[src/rtl/tlb_pkg.sv]
// Shared types and constants for the TLB lookup front-end.
package tlb_pkg;

  localparam int unsigned PAGE_OFFSET_BITS = 12;
  localparam int unsigned VPN_BITS         = 20;

  typedef struct packed {
    logic                valid;
    logic [VPN_BITS-1:0] vpn;
    logic [VPN_BITS-1:0] ppn;
  } tlb_entry_t;

  typedef enum logic {
    IDLE = 1'b0,
    MISS = 1'b1
  } tlb_state_e;

endpackage

[src/rtl/tlb_cam.sv]
// Combinational VPN match against every TLB entry.
module tlb_cam
  import tlb_pkg::*;
#(
  parameter int unsigned ENTRIES = 4
) (
  input  tlb_entry_t [ENTRIES-1:0] entries,
  input  logic [VPN_BITS-1:0]      vpn,
  output logic                     hit,
  output logic [VPN_BITS-1:0]      hit_ppn
);

  // Fills only happen on a miss, so at most one entry matches and OR-ing is safe.
  always_comb begin
    hit     = 1'b0;
    hit_ppn = '0;
    for (int i = 0; i < int'(ENTRIES); i++) begin
      if (entries[i].valid && (entries[i].vpn == vpn)) begin
        hit     = 1'b1;
        hit_ppn = hit_ppn | entries[i].ppn;
      end
    end
  end

endmodule

[src/rtl/tlb_lookup_ctrl.sv]
// Fully-associative TLB front-end: one-cycle hits, stall-and-fill on a miss.
module tlb_lookup_ctrl
  import tlb_pkg::*;
#(
  parameter int unsigned ENTRIES          = 4,
  parameter int unsigned ADDR_WIDTH       = 32,
  parameter int unsigned PAGE_OFFSET_BITS = 12
) (
  input  logic                  clk,
  input  logic                  reset,
  input  logic                  req_valid,
  output logic                  req_ready,
  input  logic [ADDR_WIDTH-1:0] virtual_address,
  output logic                  resp_valid,
  output logic [ADDR_WIDTH-1:0] physical_address,
  output logic                  tlb_miss_detected,
  output logic [ADDR_WIDTH-1:0] miss_virtual_address,
  input  logic                  tlb_update,
  input  logic [ADDR_WIDTH-1:0] fill_physical_address,
  input  logic                  flush
);

  localparam int unsigned PTR_W = $clog2(ENTRIES);

  tlb_state_e                state_q, state_d;
  tlb_entry_t [ENTRIES-1:0]  entries_q, entries_d;
  logic [PTR_W-1:0]          victim_q, victim_d;
  logic                      req_ready_q, req_ready_d;
  logic                      resp_valid_q, resp_valid_d;
  logic [ADDR_WIDTH-1:0]     pa_q, pa_d;
  logic                      miss_q, miss_d;
  logic [ADDR_WIDTH-1:0]     miss_va_q, miss_va_d;

  logic                      hit_c;
  logic [VPN_BITS-1:0]       hit_ppn_c;
  logic [VPN_BITS-1:0]       va_vpn_c;
  logic [PTR_W-1:0]          fill_idx_c;

  assign va_vpn_c = VPN_BITS'(virtual_address >> PAGE_OFFSET_BITS);

  tlb_cam #(.ENTRIES(ENTRIES)) u_cam (
    .entries (entries_q),
    .vpn     (va_vpn_c),
    .hit     (hit_c),
    .hit_ppn (hit_ppn_c)
  );

  always_comb begin
    state_d      = state_q;
    entries_d    = entries_q;
    victim_d     = victim_q;
    resp_valid_d = 1'b0;
    pa_d         = pa_q;
    miss_va_d    = miss_va_q;
    fill_idx_c   = flush ? '0 : victim_q;

    case (state_q)
      IDLE: begin
        // Lookup uses pre-flush contents even when flush is asserted this cycle.
        if (req_valid && req_ready_q) begin
          if (hit_c) begin
            resp_valid_d = 1'b1;
            pa_d = ADDR_WIDTH'({hit_ppn_c, virtual_address[PAGE_OFFSET_BITS-1:0]});
          end else begin
            state_d   = MISS;
            miss_va_d = virtual_address;
          end
        end
      end
      MISS: ;
      default: state_d = IDLE;
    endcase

    if (flush) begin
      for (int i = 0; i < int'(ENTRIES); i++) begin
        entries_d[i].valid = 1'b0;
      end
      victim_d = '0;
    end

    // A fill applied after the flush clear lands in slot 0 and survives.
    if ((state_q == MISS) && tlb_update) begin
      entries_d[fill_idx_c].valid = 1'b1;
      entries_d[fill_idx_c].vpn   = VPN_BITS'(miss_va_q >> PAGE_OFFSET_BITS);
      entries_d[fill_idx_c].ppn   = VPN_BITS'(fill_physical_address >> PAGE_OFFSET_BITS);
      victim_d     = fill_idx_c + PTR_W'(1);
      state_d      = IDLE;
      resp_valid_d = 1'b1;
      pa_d = ADDR_WIDTH'({VPN_BITS'(fill_physical_address >> PAGE_OFFSET_BITS),
                          miss_va_q[PAGE_OFFSET_BITS-1:0]});
    end

    req_ready_d = (state_d == IDLE);
    miss_d      = (state_d == MISS);
  end

  always_ff @(posedge clk or negedge reset) begin
    if (!reset) begin
      state_q      <= IDLE;
      entries_q    <= '0;
      victim_q     <= '0;
      req_ready_q  <= 1'b0;
      resp_valid_q <= 1'b0;
      pa_q         <= '0;
      miss_q       <= 1'b0;
      miss_va_q    <= '0;
    end else begin
      state_q      <= state_d;
      entries_q    <= entries_d;
      victim_q     <= victim_d;
      req_ready_q  <= req_ready_d;
      resp_valid_q <= resp_valid_d;
      pa_q         <= pa_d;
      miss_q       <= miss_d;
      miss_va_q    <= miss_va_d;
    end
  end

  assign req_ready            = req_ready_q;
  assign resp_valid           = resp_valid_q;
  assign physical_address     = pa_q;
  assign tlb_miss_detected    = miss_q;
  assign miss_virtual_address = miss_va_q;

endmodule

[config.mk]
export PLATFORM = asap7
export DESIGN_NAME = tlb_lookup_ctrl
export DESIGN_NICKNAME = d
export VERILOG_FILES = /design/src/rtl/tlb_pkg.sv /design/src/rtl/tlb_cam.sv /design/src/rtl/tlb_lookup_ctrl.sv
export SDC_FILE = /design/constraint.sdc
export NUM_CORES = 1
export LEC_CHECK = 0
export ABC_AREA = 1
export ABC_CLOCK_PERIOD_IN_PS = 740
export BUFFER_PORTS_ARGS = -buffer_cell BUFx4_ASAP7_75t_R
export CAP_MARGIN = 30
export CORE_MARGIN = 1
export CORE_UTILIZATION = 35
export CORNER = WC
export DETAILED_ROUTE_END_ITERATION = 10
export GPL_TIMING_DRIVEN = 0
export SLEW_MARGIN = 10
export SYNTH_ARGS = -nofsm -noshare
export SYNTH_HDL_FRONTEND = slang
export SYNTH_SLANG_ARGS = --single-unit
[constraint.sdc]
# times in ps, capacitances in fF
create_clock -name clk -period 740 [get_ports clk]
set_input_delay 148 -clock clk [delete_from_list [all_inputs] [get_ports clk]]
set_output_delay 148 -clock clk [all_outputs]
set_load 1 [all_outputs]
---- After elaboration in Yosys (flattened, before gate mapping) ----
Index checks and enable logic that the tools add are counted.
operators by class
  $add $sub $neg .......................... 1
  magnitude comparators ................... 2
  equal/unequal tests ..................... 5
  muxes and demuxes ....................... 36
  bitwise operators ....................... 6
  reductions and logical operators ........ 11
operators by type and width
  cell                   number
  $bwmux W164            3
  $demux W41 S2          3
  $mux W164              1
  $mux W32               4
  $mux W20               5
  $eq A20 B20 Y1         4
  $or A20 B20 Y20        3
  $mux W41               1
  $mux W40               1
  $mux W1                16
  $logic_and A1 B1 Y1    7
  $reduce_and A3 Y1      2
  $mux W2                2
  $reduce_bool A2 Y1     2
  $lt A2 B3 Y1 const B   1
  $not A1 Y1             3
  $add A2 B1 Y2 const B  1
  $ge A2 B1 Y1 const B   1
  $ne A2 B1 Y1 const B   1
word-level totals
  register bits ........................... 233
  input bits .............................. 69
  output and inout port bits .............. 67
  logic and storage cells ................. 79

---- Longest topological paths before layout ----
Gate-level depths: netlist of the first run.
  depth after elaboration ................. 13
  mapped depth ............................ 15
  depth with buffers taken out ............ 12

---- Cells and area by module ----
Synthesis of the first run repeated with hierarchy kept, for this count alone.
unflattened totals
  cells, all modules ...................... 1625
  area, all modules ....................... 222.855 um2
by module, submodules not included
  module           instances  cells each  area an instance (um2)  seq. area each (um2)
  tlb_lookup_ctrl  1          1155        170.076                 88.326
  tlb_cam          1          470         52.780                  0.000

---- Worst setup path before layout of the first run ----
No wires, ideal clock.
  path kind ............................... input to register
  start point ............................. in virtual_address[17]
  end point ............................... reg miss_va_q[20], in the netlist miss_virtual_address[20]
  library setup time ...................... 38.4 ps
  arrival ................................. 573.3 ps
  data required time ...................... 701.6 ps
  slack ................................... 128.4 ps
  stages on the path ...................... 14
  path buffers ............................ 3
  cells stage by stage .................... BUFx3 XOR2x2 NAND2x1 INVx1 NAND2x1 NOR2x1 NAND3x2 NAND2x1 NOR2x1 NAND2x1 BUFx3 BUFx3 NAND2x1 OAI21x1
on the way
  cells in the longest elaborated chain, start to end .. 8
  elaborated cells between the ends (all ways) .. 14
  classes of those cells .................. 4 x eq/ne; 4 x mux; 1 x bitwise; 5 x reduce/logical
ends and longest elaborated chain
  item                                    line                    source
  from (decl)                             tlb_lookup_ctrl.sv:13   input logic [ADDR_WIDTH-1:0] virtual_address,
  $eq A20 B20 Y1                          tlb_cam.sv:18           if (entries[i].valid && (entries[i].vpn == vpn)) begin
  $logic_and A1 B1 Y1                     tlb_cam.sv:18
  $mux W1 (3 in series)                   tlb_cam.sv:18
  $mux W1 (*)                             tlb_cam.sv:18
  $not A1 Y1 (no source line) (*)         n/a
  $reduce_and A3 Y1 (no source line) (*)  n/a
  to (signal assigned)                    tlb_lookup_ctrl.sv:115  miss_va_q <= miss_va_d;
  to (decl)                               tlb_lookup_ctrl.sv:32   logic [ADDR_WIDTH-1:0] miss_va_q, miss_va_d;
Mark *: on every way between the ends. The rest lies on a longest branch, timed or not.
A chain may end at the register's enable or synchronous reset.

---- Final worst setup path of the first run ----
  start point ............................. reg entries_q[121] (netlist bit)
  end point ............................... reg miss_va_q[25], in the netlist miss_virtual_address[25]
on the way
  cells in the longest elaborated chain, start to end .. 6
ends and longest elaborated chain
  item                                line                    source
  from (decl)                         tlb_lookup_ctrl.sv:26   tlb_entry_t [ENTRIES-1:0] entries_q, entries_d;
  from (signal assigned)              tlb_lookup_ctrl.sv:109  entries_q <= entries_d;
  $eq A20 B20 Y1                      tlb_cam.sv:18
  $logic_and A1 B1 Y1                 tlb_cam.sv:18
  $mux W1 (2 in series)               tlb_cam.sv:18
  $not A1 Y1 (no source line)         n/a
  $reduce_and A3 Y1 (no source line)  n/a
Every way passes these cells.

==> Flow_metrics.wiki, run 1 <==
{| class="wikitable"
! Metric !! Value
|-
| Top library cells by usage in the layout, fill and taps aside || 366 x NOR2x1_ASAP7_75t_R, 233 x DFFASRHQNx1_ASAP7_75t_R, 233 x TIEHIx1_ASAP7_75t_R, 222 x NAND2x1_ASAP7_75t_R, 164 x INVx1_ASAP7_75t_R
|-
| Detailed-route wire length || 5.56 mm
|-
| Iter 0 DRT Violations || 244
|-
| Pin count of the biggest net entering global routing || 86
|-
| Max Root-Sink Buffers || 3
|-
| Share of the yosys chip area belonging to registers || 0.411
|-
| Max-cap viol count || 0
|-
| CTS tree || done
|-
| Number of nets at the end of the flow || 2,028
|-
| Path class of the lowest-slack min-delay path || input port to asynchronous set/reset pin
|-
| Number of fillers in the final layout || 3,058
|-
| M3 WL || 2.82 mm
|-
| Sum of negative setup slack || 0 ps
|-
| Overflow after GRT || 0
|-
| Cell row count || 91
|-
| DR DRC count || 0
|-
| Highest fanout seen on the critical path || 10
|-
| Count of vias placed by the detailed router || 15,000
|-
| Category of the worst setup path capture point || flop
|-
| Final antenna diode count || 0
|-
| Number of global-route vias before repair || 13,400
|-
| Post-route setup slack || 71.3 ps
|-
| M2 Routed Length || 2.17 mm
|-
| PD cells || a little under 6000 nW/um^2
|-
| Average footprint of a synthesized cell || 0.135 sq um
|-
| Reg2Reg Depth || 13
|-
| TritonCTS buffer count || 16
|-
| Final core occ || 0.410
|-
| Average via count per standard cell || approximately 7.0
|-
| Post-DR wirelength/cell || 2.59 um
|-
| Most used flip-flop cell after synthesis || DFFASRHQNx1_ASAP7_75t_R
|-
| Total clock sinks || 233
|-
| Area Growth Syn to Fin || 16.0%
|-
| Port Buffers || 110
|-
| First-pass GRT wire length || 8.12 mm
|-
| Synthesis-stage register bit count || ~230
|-
| Req. time, crit path || slightly above 800 ps
|-
| DRT Pass-1 Iters || 6
|-
| Netlist area before placement || between 200 and 250 sq um
|-
| Outcome || complete, no violations
|-
| Worst hold slack after final layout || roughly 52 ps
|-
| Share of flip-flops with an asynchronous set or reset after synthesis || 1.00
|-
| Finished Layout Cells || approximately 2,200
|-
| Placed insts || 2,123
|-
| Root Driver || BUFx8_ASAP7_75t_R
|-
| Leading cell type in the layout, fill and taps excluded || NOR2x1_ASAP7_75t_R
|-
| Post-placement worst setup slack || -10.9 ps
|-
| ANT nets after route || 0
|-
| Setup violators final || 0
|-
| CTS H-Tree Depth || 1
|-
| Post-CTS Setup Repair Bufs || 0
|-
| Transition time of the tightest slew-check pin || 190 ps
|-
| Final RePlAce weighted congestion || 0.583
|-
| Path type of the worst setup path || flop to flop
|-
| Worst-case vdd ir drop || 1.81 mV
|-
| Initial Util || 0.354
|-
| Max Clock Freq || 1500 MHz
|-
| Post-Route Skew || 11.0 ps
|-
| Total GRT Usage || 0.0928
|-
| Post-layout power || 1.48 mW
|-
| Arrival time worst endpoint || 751 ps
|-
| Number of unique standard cell types used by synthesis || 33
|-
| Placement Cell Area || about 240 sq um
|-
| Die height || 26.8 um
|-
| M4 WL post-DR || roughly 460 um
|-
| Post-cts sizing count || 0
|-
| Element type at the critical path start || flop
|-
| Core area || roughly 610 sq um
|-
| Post-synthesis cell count || 1,596
|-
| Setup repair after global routing missed its margin || false
|-
| Final min period || roughly 670 ps
|-
| Worst-Skew Late Latency || 122 ps
|-
| Pleak || 2370 nW
|-
| Die footprint || approximately 700 sq um
|-
| I/O Pins || 136
|-
| Final standard cell area without fillers || between 200 and 250 sq um
|-
| Fin. Hold Viols || 0
|-
| Max-slew violation total from the final report || 0
|-
| Minimum setup slack among reg-to-reg paths || 71 ps
|-
| Detailed Place HPWL || 4.22 mm
|-
| Fraction of the cycle the final worst path needs || 0.904
|-
| Warning count from the yosys run || 1
|-
| Horiz. Die Dim || 26.8 um
|-
| Worst slew slack as a fraction of its limit || 0.407
|-
| Fraction of final layout cells sized beyond drive strength 1 || 0.193
|-
| Hold buffer count at CTS || 0
|-
| Clock input transition at the sequential cells of the worst setup and hold paths || 23 ps
|}
[Yosys cell counts (11+ instances only)]
library cell             number  area, sq um
BUFx4f_ASAP7_75t_R           11         1.28
XNOR2x2_ASAP7_75t_R          13         2.08
AND3x1_ASAP7_75t_R           42         3.67
NAND3x1_ASAP7_75t_R          36         5.77
AOI21x1_ASAP7_75t_R          41         4.78
AND2x2_ASAP7_75t_R           23         2.01
OA21x2_ASAP7_75t_R           36         3.67
DFFASRHQNx1_ASAP7_75t_R     233         88.3
INVx1_ASAP7_75t_R           164         7.17
NOR3x1_ASAP7_75t_R           16         2.57
XOR2x2_ASAP7_75t_R           49         7.86
BUFx2_ASAP7_75t_R            58         4.23
BUFx3_ASAP7_75t_R            18         1.57
NOR2x1_ASAP7_75t_R          366         32.0
AO21x1_ASAP7_75t_R          146         12.8
NAND2x1_ASAP7_75t_R         222         19.4
OAI21x1_ASAP7_75t_R          59         6.88
AOI22x1_ASAP7_75t_R          18         2.62
[routing by layer]
| metal | share of wire | track usage |
|---|---|---|
| M3 | 0.51 | 0.198 |
| M4 | 0.082 | 0.0151 |
| M2 | 0.39 | 0.223 |
| M7 | 0 | 0 |
| M5 | 0.021 | 0.0133 |
| M6 | 0 | 0 |
[path summary, 6_finish.rpt]
path | start | end
hold / removal | reset | physical_address[5]
min in group clk | flush | entries_q[40]
max in group asynchronous | reset | miss_virtual_address[29]
hold reg to reg | entries_q[40] | entries_q[40]
setup / recovery | entries_q[121] | miss_virtual_address[25]
setup reg to reg | entries_q[121] | miss_virtual_address[25]
[cells by family after synthesis]
| family | synth area share |
|---|---|
| compound gates | 0.150 |
| flops | 0.411 |
| other cells | 0.000204 |
| buf+inv | 0.0706 |
| xor+xnor | 0.0463 |
| simple gates | 0.322 |
[power by group]
group / leakage (nW) / switching, mW / internal (mW)
Sequential: 607 / 0.105 / 0.470
Clock: 130 / 0.107 / 0.132
Combinational: 1640 / 0.340 / 0.328
Total: 2370 / 0.552 / 0.930
[registers in the layout, summed over array words and instances, names as in the netlist]
register	flops
miss_virtual_address	32
victim_q	2
tlb_miss_detected	1
physical_address	32
req_ready	1
entries_q	164
resp_valid	1
[cell type report]
cell class | count | area (sq um) | area share
buffer | 91 | 7.74 | 0.0311
clock buffer | 24 | 5.96 | 0.0239
clock inverter | 4 | 0.292 | 0.00117
inverter | 168 | 7.42 | 0.0298
multi-input combinational | 1103 | 111 | 0.447
sequential | 233 | 88.3 | 0.354
tap | 182 | 5.31 | 0.0213
tie | 233 | 10.2 | 0.0409
timing repair buffer | 113 | 12.7 | 0.0508
[worst max-delay path, cell delays in order (launching register included)]
cell and delay, ps:
DFFASRHQNx1_ASAP7_75t_R 137, XOR2x2_ASAP7_75t_R 72, INVx1_ASAP7_75t_R 16, NOR2x1_ASAP7_75t_R 19, NAND2x1_ASAP7_75t_R 18, NOR2x1_ASAP7_75t_R 28, NAND3x2_ASAP7_75t_R 46, NAND2x1_ASAP7_75t_R 51
NOR2x1_ASAP7_75t_R 26, NAND2x1_ASAP7_75t_R 24, BUFx3_ASAP7_75t_R 55, BUFx3_ASAP7_75t_R 66, NAND2x1_ASAP7_75t_R 29, OAI21x1_ASAP7_75t_R 16
Power figures use the tool's default switching activity.
==> inputs of run 2 (changes only) <==
--- a/config.mk
+++ b/config.mk
@@ -6,7 +6,7 @@
 export NUM_CORES = 1
 export LEC_CHECK = 0
 export ABC_AREA = 1
-export ABC_CLOCK_PERIOD_IN_PS = 740
+export ABC_CLOCK_PERIOD_IN_PS = 570
 export BUFFER_PORTS_ARGS = -buffer_cell BUFx4_ASAP7_75t_R
 export CAP_MARGIN = 30
 export CORE_MARGIN = 1
==> constraint.sdc (replaced) <==
# times in ps, capacitances in fF
create_clock -name clk -period 570 [get_ports clk]
set_input_delay 114 -clock clk [delete_from_list [all_inputs] [get_ports clk]]
set_output_delay 114 -clock clk [all_outputs]
set_load 1 [all_outputs]
==> run 2 against run 1 <==
First-iteration DRC count rose by 7.0%. Total power up 32%. Clock power grew 35%. Utilization increased by 0.60 points. Worst hold slack got worse by 34 ps. Die area unchanged. Global-route usage is 0.23 points higher. Critical path depth is the same. Sequential cell count is the same. Critical endpoint is now miss_virtual_address[29].
==> Flow_metrics.wiki, run 2 (synthesis results as in run 1) <==
{| class="wikitable"
! Metric !! Value
|-
| Initial Util || 0.354 (unchanged)
|-
| CTS tree || done
|-
| Total clock sinks || 233 (unchanged)
|-
| Critical-path cell with the highest stage delay || DFFASRHQNx1_ASAP7_75t_R
|-
| Highest fanout seen on the critical path || 10 (unchanged)
|-
| Pleak || 2450 nW (+3.4%)
|-
| DR DRC count || 0 (unchanged)
|-
| Post-Route Skew || 12.3 ps (+1.31 ps)
|-
| Final RePlAce weighted congestion || 0.580 (-0.58%)
|-
| Proportion of power drawn by combinational gates || 0.460 (+0.009)
|-
| Path class of the lowest-slack min-delay path || input port to asynchronous set/reset pin
|-
| Fin. Hold Viols || 0 (unchanged)
|-
| Max Root-Sink Buffers || 3 (unchanged)
|-
| Sequential group share of total power || 0.376 (-0.012)
|-
| PD cells || 7770 nW/um^2 (+31%)
|-
| Share of total power consumed by net switching || 0.373 (+0.000875)
|-
| Final antenna diode count || 0 (unchanged)
|-
| Die footprint || 717 sq um (unchanged)
|-
| Largest stage delay on the critical path || 120 ps (-17 ps)
|-
| First-pass GRT wire length || 8.33 mm (+2.5%)
|-
| Total GRT Usage || 0.0951 (+0.00226)
|-
| Element type at the critical path start || flop
|-
| Post-DR wirelength/cell || 2.59 um (+0.16%)
|-
| Number of global-route vias before repair || 13,700 (+2.5%)
|-
| Port Buffers || 110 (unchanged)
|-
| Area Growth Syn to Fin || 17.7%
|-
| Number of fillers in the final layout || 3,047 (-0.36%)
|-
| Req. time, crit path || 654 ps (-169 ps)
|-
| CTS H-Tree Depth || 1 (unchanged)
|-
| ANT nets after route || 0 (unchanged)
|-
| Path type of the worst setup path || flop to flop
|-
| Average via count per standard cell || 7.01 (+0.39%)
|-
| CP cell instances || NAND2x1, NAND2x1, NOR2x1, NAND2x1, NOR2x1, NAND3x2, NAND2x2, NOR2x1, NAND2x1, BUFx6f, BUFx6f, NAND2x1, OAI21x1
|-
| TritonCTS buffer count || 16 (unchanged)
|-
| Overflow after GRT || 0 (unchanged)
|-
| Fraction of final layout cells sized beyond drive strength 1 || 0.210 (+0.0167)
|-
| Largest register FFs || 164 (unchanged)
|-
| Max Clock Freq || 1810 MHz (+21%)
|-
| Max-cap viol count || 0 (unchanged)
|-
| M3 WL || 2.83 mm (+0.39%)
|-
| Top library cells by usage in the layout, fill and taps aside || 366 x NOR2x1_ASAP7_75t_R, 233 x DFFASRHQNx1_ASAP7_75t_R, 233 x TIEHIx1_ASAP7_75t_R, 220 x NAND2x1_ASAP7_75t_R, 164 x INVx1_ASAP7_75t_R
|-
| Core area || 608 sq um (unchanged)
|-
| Fraction of the cycle the final worst path needs || 0.970 (+0.0666)
|-
| Transition time of the tightest slew-check pin || 188 ps (-1.74 ps)
|-
| Crit path top cell by count || NAND2x1_ASAP7_75t_R
|-
| Clk network pwr share || 0.164 (+0.003)
|-
| Post-route setup slack || 17.0 ps (-54.3 ps)
|-
| Largest reg by FF count || entries_q
|-
| Sum of negative setup slack || 0 ps (unchanged)
|-
| DRT Pass-1 Iters || 4 (-2)
|-
| Outcome || complete, no violations
|-
| Leading cell type in the layout, fill and taps excluded || NOR2x1_ASAP7_75t_R
|-
| Switch Pwr || 733 uW (+33%)
|-
| Worst-Skew Late Latency || 124 ps (+2 ps)
|-
| Worst slew slack as a fraction of its limit || 0.413 (+0.00543)
|-
| Post-layout power || 1.97 mW (+32%)
|-
| Detailed-route wire length || 5.67 mm (+2.0%)
|-
| M4 WL post-DR || 509 um (+12%)
|-
| Category of the worst setup path capture point || flop
|-
| M2 Routed Length || 2.20 mm (+1.2%)
|-
| I/O Pins || 136 (unchanged)
|-
| Hold buffer count at CTS || 0 (unchanged)
|-
| Final min period || 553 ps (-116 ps)
|-
| Iter 0 DRT Violations || 261 (+7.0%)
|-
| Arrival time worst endpoint || 637 ps (-114 ps)
|-
| Pint || 1.23 mW (+32%)
|-
| Worst hold slack after final layout || 17.7 ps (-34.5 ps)
|-
| Horiz. Die Dim || 26.8 um (unchanged)
|-
| Worst-case vdd ir drop || 2.26 mV (+25%)
|-
| Number of nets at the end of the flow || 2,067 (+1.9%)
|-
| Setup violators final || 0 (unchanged)
|-
| Post-placement worst setup slack || -139 ps (-128 ps)
|-
| Max-slew violation total from the final report || 0 (unchanged)
|-
| Clock input transition at the sequential cells of the worst setup and hold paths || 24 ps (about the same)
|-
| Detailed Place HPWL || 4.22 mm (about the same)
|-
| Cell row count || 91 (unchanged)
|-
| Pin count of the biggest net entering global routing || 82 (-4.7%)
|-
| Final core occ || 0.416 (+0.00605)
|-
| Minimum setup slack among reg-to-reg paths || 17 ps (-54 ps)
|-
| Setup repair after global routing missed its margin || false
|-
| Count of vias placed by the detailed router || 15,300 (+2.2%)
|-
| Root Driver || BUFx8_ASAP7_75t_R
|-
| Die height || 26.8 um (unchanged)
|}
-- run 2: metrics by stage --
stage	instance area (sq um)	cells
floorplan	225	1828
global placement	242	2120
detailed placement	243	2123
CTS	251	2169
global route	253	2190
finish	253	2190
-- run 2: repair_timing --
item	CTS	global route
setup buffers	19	23
pin swaps	4	2
endpoints found under the setup margin	67	60
resized for setup	5	6
-- run 2: critical path: cells and delay by family, from the launching register on --
kind	cells	cell delay, ps
AO/OA/AOI/OAI	1	14
buffers and inverters	2	82
flip-flops	1	120
AND/OR/NAND/NOR	10	279
-- run 2: power by group through the flow --
stage          combinational, mW  clock, mW  sequential [mW]
6_report                   0.905      0.322            0.739
2_1_floorplan              0.669          0            0.732
3_3_place_gp               0.861          0            0.757
3_5_place_dp               0.870          0            0.756
4_1_cts                    0.891      0.325            0.743
5_1_grt                    0.951      0.337            0.749
-- run 2: worst paths after layout --
path,start,to,depth (start not counted)
max reg2reg,entries_q[162],miss_virtual_address[29],13
min in group clk,flush,entries_q[40],2
max,entries_q[162],miss_virtual_address[29],13
max in group asynchronous,reset,miss_virtual_address[22],3
min,reset,physical_address[28],2
min reg2reg,entries_q[40],entries_q[40],1
-- run 2: metal layers --
layer | vias up | share of wire | global-route usage
M1 | 5544 | - | -
M5 | 0 | 0.024 | 0.0150
M3 | 837 | 0.50 | 0.200
M6 | 0 | 0 | 0
M2 | 8879 | 0.39 | 0.228
M7 | - | 0 | 0
M4 | 88 | 0.090 | 0.0181
-- run 2: area by class of cell --
type                            count  area [sq um]  share of cell area
Buffer                             88          7.74              0.0306
Timing Repair Buffer              155          16.0              0.0632
Multi-Input combinational cell   1103           111               0.441
Tie cell                          233          10.2              0.0403
Clock inverter                      5         0.481             0.00190
Inverter                          168          7.42              0.0293
Tap cell                          182          5.31              0.0210
Clock buffer                       23          6.02              0.0238
Sequential cell                   233          88.3               0.349
==> inputs of run 3 (changes only) <==
--- a/config.mk
+++ b/config.mk
@@ -14,6 +14,7 @@
 export CORNER = WC
 export DETAILED_ROUTE_END_ITERATION = 10
 export GPL_TIMING_DRIVEN = 0
+export RECOVER_POWER = 50
 export SLEW_MARGIN = 10
 export SYNTH_ARGS = -nofsm -noshare
 export SYNTH_HDL_FRONTEND = slang
==> run 3 against run 2 <==
The flow now finishes with violations (slew limit). Clock power hardly changed. Critical path type unchanged. Via count hardly changed. Wire length is 0.16% higher. Clock-buffer cell count did not move. Final cell count is the same. Maximum frequency is essentially flat. Design area is 0.45% lower. Global-route usage stayed put.
==> Flow_metrics.wiki, run 3 (synthesis results as in run 1) <==
{| class="wikitable"
! Metric !! Value
|-
| ANT nets after route || 0 (unchanged)
|-
| Worst-Skew Late Latency || 124 ps (about the same)
|-
| Die height || 26.8 um (unchanged)
|-
| M4 WL post-DR || 512 um (+0.59%)
|-
| Arrival time worst endpoint || 636 ps (about the same)
|-
| CTS tree || done
|-
| Hold buffer count at CTS || 0 (unchanged)
|-
| Horiz. Die Dim || 26.8 um (unchanged)
|-
| Max Root-Sink Buffers || 3 (unchanged)
|-
| Largest register FFs || 164 (unchanged)
|-
| First-pass GRT wire length || 8.33 mm (unchanged)
|-
| Proportion of power drawn by combinational gates || 0.459 (about the same)
|-
| Fraction of final layout cells sized beyond drive strength 1 || 0.210 (unchanged)
|-
| DR DRC count || 0 (unchanged)
|-
| Minimum setup slack among reg-to-reg paths || 17 ps (about the same)
|-
| Sum of negative setup slack || 0 ps (unchanged)
|-
| Reg2reg end || miss_virtual_address[29]
|-
| Worst slew slack as a fraction of its limit || -0.855 (-1.27)
|-
| Hold path depth || 2
|-
| Number of global-route vias before repair || 13,700 (unchanged)
|-
| Cell row count || 91 (unchanged)
|-
| Total GRT Usage || 0.0951 (unchanged)
|-
| M2 Routed Length || 2.20 mm (about the same)
|-
| Outcome || finished, violations left
|-
| Top library cells by usage in the layout, fill and taps aside || 366 x NOR2x1_ASAP7_75t_R, 233 x DFFASRHQNx1_ASAP7_75t_R, 233 x TIEHIx1_ASAP7_75t_R, 220 x NAND2x1_ASAP7_75t_R, 164 x INVx1_ASAP7_75t_R
|-
| Root Driver || BUFx8_ASAP7_75t_R
|-
| Transition time of the tightest slew-check pin || 593 ps (+406 ps)
|-
| Pleak || 2420 nW (-1.1%)
|-
| Pin count of the biggest net entering global routing || 82 (unchanged)
|-
| Number of nets at the end of the flow || 2,067 (unchanged)
|-
| Critical-path cell with the highest stage delay || DFFASRHQNx1_ASAP7_75t_R
|-
| Iter 0 DRT Violations || 257 (-1.5%)
|-
| Element type at the critical path start || flop
|-
| Final antenna diode count || 0 (unchanged)
|-
| Fraction of the cycle the final worst path needs || 0.970 (about the same)
|-
| Max-cap viol count || 0 (unchanged)
|-
| Launch instance of the worst register-to-register path || entries_q[162]
|-
| Share of total power consumed by net switching || 0.373 (about the same)
|-
| Detailed-route wire length || 5.68 mm (+0.16%)
|-
| Reg2Reg Depth || 13 (unchanged)
|-
| Pint || 1.23 mW (about the same)
|-
| Path type of the worst setup path || flop to flop
|-
| Hold Crit Endpoint || entries_q[40]
|-
| Setup violators final || 0 (unchanged)
|-
| Overflow after GRT || 0 (unchanged)
|-
| Initial Util || 0.354 (unchanged)
|-
| Setup repair after global routing missed its margin || false
|-
| Post-DR wirelength/cell || 2.59 um (+0.16%)
|-
| Category of the worst setup path capture point || flop
|-
| Startpoint of the worst setup timing path || entries_q[162]
|-
| Total clock sinks || 233 (unchanged)
|-
| Post-layout power || 1.97 mW (about the same)
|-
| Core area || 608 sq um (unchanged)
|-
| Detailed Place HPWL || 4.22 mm (unchanged)
|-
| M3 WL || 2.83 mm (+0.25%)
|-
| Req. time, crit path || 653 ps (about the same)
|-
| Crit path top cell by count || NAND2x1_ASAP7_75t_R
|-
| Average via count per standard cell || 7.00 (about the same)
|-
| Largest reg by FF count || entries_q
|-
| TritonCTS buffer count || 16 (unchanged)
|-
| PD cells || 7800 nW/um^2 (+0.40%)
|-
| I/O Pins || 136 (unchanged)
|-
| Highest fanout seen on the critical path || 10 (unchanged)
|-
| Max Clock Freq || 1810 MHz (about the same)
|-
| Die footprint || 717 sq um (unchanged)
|-
| Clock input transition at the sequential cells of the worst setup and hold paths || 25 ps (about the same)
|-
| Path class of the lowest-slack min-delay path || input port to flop
|-
| CTS H-Tree Depth || 1 (unchanged)
|-
| Count of vias placed by the detailed router || 15,300 (-0.098%)
|-
| Post-Route Skew || 11.8 ps (-0.556 ps)
|-
| Hold Path Origin || flush
|-
| Placement Cell Area || 243 sq um (unchanged)
|-
| Switch Pwr || 733 uW (about the same)
|-
| Final standard cell area without fillers || 252 sq um (-0.45%)
|-
| Leading cell type in the layout, fill and taps excluded || NOR2x1_ASAP7_75t_R
|-
| Port Buffers || 110 (unchanged)
|-
| Final min period || 553 ps (-0.180 ps)
|-
| CP cell instances || NAND2x1, NAND2x1, NOR2x1, NAND2x1, NOR2x1, NAND3x2, NAND2x2, NOR2x1, NAND2x1, BUFx6f, BUFx6f, NAND2x1, OAI21x1
|-
| Final core occ || 0.414 (-0.00187)
|-
| Fin. Hold Viols || 0 (unchanged)
|-
| Clk network pwr share || 0.164 (about the same)
|-
| Sequential group share of total power || 0.377 (about the same)
|-
| Largest stage delay on the critical path || 121 ps (about the same)
|-
| Final RePlAce weighted congestion || 0.580 (unchanged)
|-
| Area Growth Syn to Fin || 17.2%
|-
| Failing checks || slew limit
|-
| Worst-case vdd ir drop || 2.26 mV (about the same)
|-
| Max-slew violation total from the final report || 109 (+109)
|-
| DRT Pass-1 Iters || 4 (unchanged)
|}
-- run 3: how the worst max path moves through the flow --
| stage | endpoint | depth (start not counted) | slack [ps] |
|---|---|---|---|
| 6_report | miss_virtual_address[29] | 13 | 17 |
| 5_1_grt | miss_virtual_address[29] | 13 | 4 |
| 4_1_cts | physical_address[31] | 12 | 0.5 |
| 3_5_place_dp | miss_virtual_address[24] | 15 | -139 |
| 3_3_place_gp | miss_virtual_address[29] | 15 | -134 |
| 2_1_floorplan | miss_virtual_address[10] | 13 | 2 |
-- run 3: layout make-up --
class / instances / area (sq um)
Buffer: 88 / 7.74
Clock buffer: 23 / 6.02
Clock inverter: 5 / 0.481
Fill cell: 3053 / 356
Inverter: 168 / 7.42
Multi-Input combinational cell: 1103 / 111
Sequential cell: 233 / 88.3
Tap cell: 182 / 5.31
Tie cell: 233 / 10.2
Timing Repair Buffer: 155 / 14.8
-- run 3: worst max-delay path: cells and delay by family (launching register included) --
family | cells | cell delay [ps]
and+or+nand+nor | 10 | 279
AOI/OAI and AO/OA | 1 | 14
buffers and inverters | 2 | 82
DFF | 1 | 121
-- run 3: power by group through the flow --
| stage | combinational, mW | clock, mW | sequential (mW) |
|---|---|---|---|
| floorplan | 0.669 | 0 | 0.732 |
| global placement | 0.861 | 0 | 0.757 |
| detailed placement | 0.870 | 0 | 0.756 |
| CTS | 0.891 | 0.325 | 0.743 |
| global route | 0.949 | 0.337 | 0.750 |
| finish | 0.903 | 0.322 | 0.740 |
-- run 3: timing repair --
item / CTS / global route
setup buffers: 19 / 23
pin swaps: 4 / 2
endpoints found under the setup margin: 67 / 60
resized for setup: 5 / 6
-- run 3: metrics by stage --
step	cells	hold WS, ps	setup slack [ps]
detailed placement	2123	98.4	-139
global route	2190	18.4	3.71
finish	2190	22.2	17.2
CTS	2169	19.9	0.531
global placement	2120	96.5	-134
floorplan	1828	85.8	1.82
-- run 3: layer usage --
metal  global-route usage  part of all wire
M6                      0                 0
M7                      0                 0
M4                 0.0181             0.090
M5                 0.0150             0.024
M3                  0.200              0.50
M2                  0.228              0.39
